File: src/rtl/mult_pkg.sv
// rtl/mult_pkg.sv - shared FSM state type and configuration helpers for multiply_seq
package mult_pkg;

    typedef enum logic [1:0] {
        IDLE = 2'd0,
        RUN  = 2'd1,
        DONE = 2'd2
    } mult_state_t;

    // Bit b set means b bits retired per cycle is a supported step size.
    localparam logic [4:0] MULT_BPC_LEGAL = 5'b10110;

    function automatic int mult_cnt_w(int width, int bpc);
        return $clog2(width / bpc + 1);
    endfunction

    function automatic bit mult_cfg_ok(int width, int bpc);
        if (bpc < 1 || bpc > 4) return 1'b0;
        return MULT_BPC_LEGAL[bpc[2:0]] && (width >= 4) && (width % 2 == 0) && (width % bpc == 0);
    endfunction

endpackage

File: src/rtl/multiply_seq_step.sv
// rtl/multiply_seq_step.sv - one BPC-bit partial product added into the 2W accumulator
module multiply_seq_step #(
    parameter int WIDTH = 32,
    parameter int BPC   = 1
) (
    input  logic [2*WIDTH-1:0] mcand_i,
    input  logic [BPC-1:0]     mr_bits_i,
    input  logic [2*WIDTH-1:0] acc_i,
    output logic [2*WIDTH-1:0] acc_o
);

    logic [2*WIDTH-1:0] pp;

    always_comb begin
        pp = '0;
        for (int b = 0; b < BPC; b++) begin
            if (mr_bits_i[b]) pp = pp + (mcand_i << b);
        end
        acc_o = acc_i + pp;
    end

endmodule

File: src/rtl/multiply_seq.sv
// rtl/multiply_seq.sv - multi-cycle magnitude multiplier with sign fix; MULT_EARLY_EXIT_EN ends RUN once the multiplier is exhausted
module multiply_seq
    import mult_pkg::*;
#(
    parameter int WIDTH = 32,
    parameter int BPC   = 1
) (
    input  logic               clk,
    input  logic               rst,
    input  logic               mult_begin,
    input  logic               mult_signed,
    input  logic [WIDTH-1:0]   mult_op1,
    input  logic [WIDTH-1:0]   mult_op2,
    output logic [2*WIDTH-1:0] product,
    output logic               mult_end,
    output logic               mult_busy
);

    localparam int N  = WIDTH / BPC;
    localparam int CW = mult_cnt_w(WIDTH, BPC);
    localparam int W2 = 2 * WIDTH;

    generate
        if (!mult_cfg_ok(WIDTH, BPC)) begin : g_bad_cfg
            $error("multiply_seq: unsupported WIDTH/BPC combination");
        end
    endgenerate

    mult_state_t     state_q, state_d;
    logic [W2-1:0]   mcand_q, mcand_d;
    logic [WIDTH-1:0] mr_q, mr_d;
    logic [W2-1:0]   acc_q, acc_d;
    logic [CW-1:0]   cnt_q, cnt_d;
    logic            neg_q, neg_d;
    logic [W2-1:0]   product_q, product_d;

    logic [WIDTH-1:0] op1_mag, op2_mag, mr_shift;
    logic [W2-1:0]    acc_step;
    logic             last_step;

    assign op1_mag  = (mult_signed && mult_op1[WIDTH-1]) ? -mult_op1 : mult_op1;
    assign op2_mag  = (mult_signed && mult_op2[WIDTH-1]) ? -mult_op2 : mult_op2;
    assign mr_shift = mr_q >> BPC;

`ifdef MULT_EARLY_EXIT_EN
    assign last_step = (cnt_q == CW'(1)) || (mr_shift == '0);
`else
    assign last_step = (cnt_q == CW'(1));
`endif

    multiply_seq_step #(
        .WIDTH (WIDTH),
        .BPC   (BPC)
    ) u_step (
        .mcand_i   (mcand_q),
        .mr_bits_i (mr_q[BPC-1:0]),
        .acc_i     (acc_q),
        .acc_o     (acc_step)
    );

    always_comb begin
        state_d   = state_q;
        mcand_d   = mcand_q;
        mr_d      = mr_q;
        acc_d     = acc_q;
        cnt_d     = cnt_q;
        neg_d     = neg_q;
        product_d = product_q;
        unique case (state_q)
            IDLE: begin
                if (mult_begin) begin
                    state_d = RUN;
                    mcand_d = {{WIDTH{1'b0}}, op1_mag};
                    mr_d    = op2_mag;
                    acc_d   = '0;
                    cnt_d   = CW'(N);
                    neg_d   = mult_signed & (mult_op1[WIDTH-1] ^ mult_op2[WIDTH-1]);
                end
            end
            RUN: begin
                acc_d   = acc_step;
                mcand_d = mcand_q << BPC;
                mr_d    = mr_shift;
                cnt_d   = cnt_q - CW'(1);
                // Result lands with the DONE transition so it is valid alongside mult_end.
                if (last_step) begin
                    state_d   = DONE;
                    product_d = neg_q ? -acc_step : acc_step;
                end
            end
            DONE:    state_d = IDLE;
            default: state_d = IDLE;
        endcase
    end

    always_ff @(posedge clk or posedge rst) begin
        if (rst) begin
            state_q   <= IDLE;
            mcand_q   <= '0;
            mr_q      <= '0;
            acc_q     <= '0;
            cnt_q     <= '0;
            neg_q     <= 1'b0;
            product_q <= '0;
        end else begin
            state_q   <= state_d;
            mcand_q   <= mcand_d;
            mr_q      <= mr_d;
            acc_q     <= acc_d;
            cnt_q     <= cnt_d;
            neg_q     <= neg_d;
            product_q <= product_d;
        end
    end

    assign product   = product_q;
    assign mult_end  = (state_q == DONE);
    assign mult_busy = (state_q != IDLE);

endmodule

File: config.mk
export PLATFORM = asap7
export DESIGN_NAME = multiply_seq
export DESIGN_NICKNAME = d
export VERILOG_FILES = /design/src/rtl/mult_pkg.sv /design/src/rtl/multiply_seq_step.sv /design/src/rtl/multiply_seq.sv
export SDC_FILE = /design/constraint.sdc
export NUM_CORES = 1
export LEC_CHECK = 0
export BUFFER_PORTS_ARGS = -buffer_cell BUFx2_ASAP7_75t_R
export CORE_MARGIN = 1
export CORE_UTILIZATION = 45
export CORNER = TC
export DETAILED_ROUTE_END_ITERATION = 7
export SLEW_MARGIN = 10
export SYNTH_ARGS = -nofsm -noshare
export SYNTH_HDL_FRONTEND = slang
export SYNTH_SLANG_ARGS = --single-unit
File: constraint.sdc
# times in ps, capacitances in fF
create_clock -name clk -period 2670 [get_ports clk]
set_clock_uncertainty 20 [all_clocks]
set_input_delay 267 -clock clk [delete_from_list [all_inputs] [get_ports clk]]
set_output_delay 267 -clock clk [all_outputs]
set_load 1 [all_outputs]
# Yosys cells after proc, flatten, opt, wreduce, memory -nomap -nowiden
# Cells that the tools add are included.
# W data, S select, Z words.
[classes]
bitwise_logic = 2
eq_ne = 5
n_reduce_logical = 9
add_sub_neg = 5
muxes = 15
[ops]
columns = ["op", "count"]
rows = [
  ["$mux W64", 4],
  ["$pmux W64 S2", 2],
  ["$mux W32", 3],
  ["$add A64 B64 Y64", 1],
  ["$neg A32 Y32", 2],
  ["$neg A64 Y64", 1],
  ["$pmux W32 S2", 1],
  ["$pmux W6 S2", 1],
  ["$reduce_and A2 Y1", 4],
  ["$eq A6 B1 Y1 const B", 1],
  ["$mux W6", 1],
  ["$sub A6 B1 Y6 const B", 1],
  ["$mux W2", 2],
  ["$ne A2 B2 Y1 const B", 2],
  ["$pmux W2 S2", 1],
  ["$reduce_bool A2 Y1", 2],
  ["$eq A2 B1 Y1 const B", 1],
  ["$eq A2 B2 Y1 const B", 1],
  ["$logic_and A1 B1 Y1", 2],
  ["$logic_not A2 Y1", 1],
  ["$and A1 B1 Y1", 1],
  ["$xor A1 B1 Y1", 1],
]
[word_totals]
regBits = 233
input_bits = 68
elab_cells = 43
out_inout_bits = 66

# Depth between registers and ports, before layout
[depth]
ltp_word = 4
ltp_mapped = 26
mapped_depth_nobuf = 17

# Cells and area by module
# A second synthesis with hierarchy kept.
[hier_totals]
hier_cells = 2551
hier_area_um2 = 322.101
[modules_own_cells]
columns = ["mod", "instances", "area_each_um2", "cells_each", "seq_area_each_um2"]
rows = [
  ["multiply_seq", 1, 194.439, 1330, 88.326],
  ["multiply_seq_step", 1, 127.662, 1221, 0.000],
]

# Least setup slack after synthesis
# Ideal clock, no wire load.
[synth_timing]
kind = "reg2reg"
from = "register mr_q[0]"
to = "register product_q[57], in the netlist product[57]"
path_stages_with_launch = 27
arrival_time_ps = 860.7
setup_time_ps = 23.7
t_required_ps = 2626.3
path_buffers = 10
period_less_slack_ps = 904.4
setup_slack_ps = 1765.6
cell_sequence = "DFFASRHQNx1 > BUFx4f > BUFx4f > BUFx4f > BUFx3 > BUFx3 > BUFx2 > BUFx2 > BUFx2 > NOR2x1 > FAx1 > NOR2x1 > MAJx2 > AO21x1 > AO21x1 > XNOR2x2 > AND4x1 > AND5x1 > AND4x1 > AND4x1 > BUFx3 > AND5x2 > AND4x1 > BUFx3 > AO31x2 > XNOR2x2 > AOI21x1"
[synth_between]
elab_chain_cells = 4
[synth_lines]
columns = ["item", "line", "source"]
rows = [
  ["from (decl)", "multiply_seq.sv:31", "logic [WIDTH-1:0] mr_q, mr_d;"],
  ["from (signal assigned)", "multiply_seq.sv:108", "mr_q <= mr_d;"],
  ["$mux W64 *", "multiply_seq_step.sv:17", "if (mr_bits_i[b]) pp = pp + (mcand_i << b);"],
  ["$add A64 B64 Y64 *", "multiply_seq_step.sv:19", "acc_o = acc_i + pp;"],
  ["$neg A64 Y64", "multiply_seq.sv:88", "product_d = neg_q ? -acc_step : acc_step;"],
  ["$mux W64 *", "multiply_seq.sv:88", ""],
  ["to (signal assigned)", "multiply_seq.sv:112", "product_q <= product_d;"],
  ["to (decl)", "multiply_seq.sv:35", "logic [W2-1:0] product_q, product_d;"],
]
# Every way passes the cells marked *; elsewhere a longest branch is shown, timed or not.
# A chain may end at the register's enable or synchronous reset.

# Final worst setup path
# Same ends and word-level chain as after synthesis.

==> results.txt <==
Leading area contributor after synthesis = DFFASRHQNx1
Top FF cell, synth = DFFASRHQNx1
FF-to-FF End = product[57]$_DFFE_PP0P_
RSZ-0062 raised after global routing = no
Fin nets = 2,694
Max Cap Viol = 0
Post-Syn Area = 324 sq um
Largest net degree at the start of global routing = 117
Max IR drop VDD = 1010 uV
R2R depth = 18
Worst-Margin Slew = 293 ps
Final setup TNS = 0 ps
Yosys warnings = 1
Number of iterations in the first detailed-routing pass = 6
Die footprint = 832 sq um
Post-synthesis sequential area ratio = 27.2%
DR vias = 24,100
Achievable clock frequency = 1170 MHz
Synth area leaders = DFFASRHQNx1 27%, XNOR2x2 9.4%, AO21x1 7.3%
Startpoint Class = flop
Final hold violations = 0
Starting Density = 45.3%
Adder-cell share of the synthesized area = 1.20%
CTS resizes = 0
Worst slew margin relative to its limit = 8.42%
PortBufs = 133
R2R Path Start = mr_q[0]$_DFFE_PP0P_
Clk sinks = 233
Final WS setup = 1813 ps
Cts bufs inserted = 16
Post-DRT Antenna Nets = 0
Outcome = completed
Final WL = 7860 um
DRC viols = 0
Global-route usage over all layers = 11.0%
Crit path time final = 857 ps
Global-route wire length before repair = 11,800 um
Hold endpoint = mr_q[27]$_DFFE_PP0P_
Htree depth = 1
Std cell rows = 99
Antenna diodes = 0
1st-iter DRT viols = 694
Critical path fanouts, max = 59
Post-Syn Instances = 2,427
CP Capture Type = flop
Number of setup violations in the final report = 0
CP required = 2711 ps
Top cell type's share of synthesized area = 27.2%
Post-layout util = 48.2%
CTS tree = done
Hold Startpoint = mr_q[27]$_DFFE_PP0P_
Area growth syn-to-layout = 6.43%
Vert. Die Dim = 28.8 um
Pleak = 249 nW
DR WL/cell = 2.73 um
WS Path Type = reg -> reg
DP Area = 338 sq um
Gpl congestion = 0.629
Vias in the first global route = 20,700
PwrDens = 2870 nW/um^2
CTS max path bufs = 3
Max Slew Vio Count = 0
Arrival time of the worst setup path = 899 ps
Clock transition at path regs = 17 ps
Post-route cell area = 345 sq um
Placement Setup Slack = 1810 ps
Ys async rst share = 100%
Grt ovf = 0
Worst hold stages = 1
Final HPWL DP = 6020 um
Compound-cell area share of the yosys netlist = 31.9%
Share of cells above drive strength 1 = 36.3%
Vias per cell = 8.37
Die Width = 28.8 um
Top Ports = 134
Seq cells post-synth = 233
Post-CTS Setup Inserts = 0
Cts hold-fix bufs = 0
Hold Crit Class = reg -> reg
R2r setup slk = 1813 ps
Simple-Gate Fraction of Synth Area = 17.6%
Synth Area per Inst = 0.134 sq um
Core ar. = 716 sq um
Largest family of logic cells by synthesized area = compound AO/OA/AOI/OAI gates
Final Cycle Share = 32.1%
Clk root buf = BUFx8
Synth cell types = 48
XOR/XNOR Fraction of Synth Area = 14.6%
Clock Latency Late Sink = 90 ps
-- final cells by class --
class / instances / area (sq um)
fill: 3703 / 371
multi-input combinational: 1787 / 212
sequential: 233 / 88.3
timing repair buffer: 152 / 12.0
tie: 233 / 10.2
inverter: 202 / 8.89
tap: 248 / 7.23
clock buffer: 18 / 5.19
clock inverter: 9 / 1.78
-- cells in the mapped netlist (3+ instances only) --
library cell    n
AND2x2        131
AND3x1        113
AND4x1         62
AND5x1          8
AO211x2        11
AO21x1        272
AO221x1        15
AO22x1         11
AO31x2         59
AO32x1         58
AOI211x1       11
AOI21x1        34
AOI221x1        4
BUFx2         184
BUFx3          13
BUFx4f          5
DFFASRHQNx1   233
INVx1         201
MAJx2          28
NAND2x1        72
NAND3x1         8
NOR2x1        109
NOR3x1          5
OA211x2        25
OA21x2        144
OA222x2        26
OA31x2          5
OAI21x1        50
OAI22x1       112
OR2x2          51
OR3x1          44
OR4x1          13
OR5x1           4
XNOR2x1         3
XNOR2x2       191
XOR2x1          3
XOR2x2         97
-- through the flow --
stage          total power (W)  hold slack, ps  instances
2_1_floorplan         0.000832            34.0       2659
3_3_place_gp          0.000898            35.7       2854
3_5_place_dp          0.000903            36.4       2854
4_1_cts               0.000989            35.9       2881
5_1_grt                0.00103            37.1       2882
6_report              0.000992            35.9       2882
-- worst max-delay path, cell delays in order, from the launching register on --
cell	delay, ps
DFFASRHQNx1	54
BUFx3	74
OR3x1	44
INVx2	12
FAx1	42
NOR2x1	22
MAJx2	31
AO21x1	32
AO21x1	34
XNOR2x2	38
AND4x1	43
AND5x1	51
AND4x1	33
AND4x1	58
AND5x2	53
AND4x1	65
AO31x2	36
XNOR2x2	37
AOI21x1	11
-- metal layers --
| metal | routed length, um | track usage (%) |
|---|---|---|
| M7 | 0 | 0 |
| M4 | 886 | 3.09 |
| M6 | 0 | 0 |
| M2 | 3400 | 29.7 |
| M5 | 77 | 1.01 |
| M3 | 3490 | 20.2 |
-- flip-flops by register name, indices dropped and copies added, names as in the netlist --
| register | count |
|---|---|
| mr_q | 32 |
| acc_q | 64 |
| state_q | 2 |
| neg_q | 1 |
| product | 64 |
| mcand_q | 64 |
| cnt_q | 6 |
-- kinds of logic (layout without fill, tap and decap cells) --
group	count (synthesis)	in the layout
AO/OA/AOI/OAI	841	841
XOR/XNOR	294	294
adder cells (fa/ha/maj)	29	29
buffers and inverters	406	381
flip-flops	233	233
other	1	233
AND/OR/NAND/NOR	623	623
-- worst max-delay path by stage --
| stage | from | end | slack (ps) | cells after the start |
|---|---|---|---|---|
| after floorplan | rst | acc_q[0]$_DFFE_PP0P_ | 1742 | 1 |
| after global placement | mult_op1[0] | mcand_q[31]$_DFFE_PP0P_ | 1813 | 15 |
| after detailed placement | mult_op1[0] | mcand_q[31]$_DFFE_PP0P_ | 1810 | 15 |
| after CTS | mr_q[0]$_DFFE_PP0P_ | product[57]$_DFFE_PP0P_ | 1822 | 18 |
| after global routing | mr_q[0]$_DFFE_PP0P_ | product[57]$_DFFE_PP0P_ | 1791 | 18 |
| final | mr_q[0]$_DFFE_PP0P_ | product[57]$_DFFE_PP0P_ | 1813 | 18 |
-- layout by cell type (no fill, tap or decap), types with 50 or more instances in the layout --
cell and n:
DFFASRHQNx1 233, OA21x2 144, INVx1 200, AO21x1 272, XOR2x2 97, AND2x2 131
AND4x1 62, AO32x1 58, OAI21x1 50, AO31x2 59, NOR2x1 109, OR2x2 51
XNOR2x2 191, AND3x1 113, NAND2x1 72, OAI22x1 112, BUFx2 133, TIEHIx1 233
-- report_power, final --
group / internal, W / leakage, nW / total (W) / switching (W)
Sequential: 0.000169 / 39.0 / 0.000248 / 0.0000786
Combinational: 0.000328 / 200 / 0.000658 / 0.000330
Clock: 0.0000432 / 9.27 / 0.0000857 / 0.0000425
Total: 0.000540 / 249 / 0.000992 / 0.000451
No activity file was read; power rests on OpenSTA's default activity.
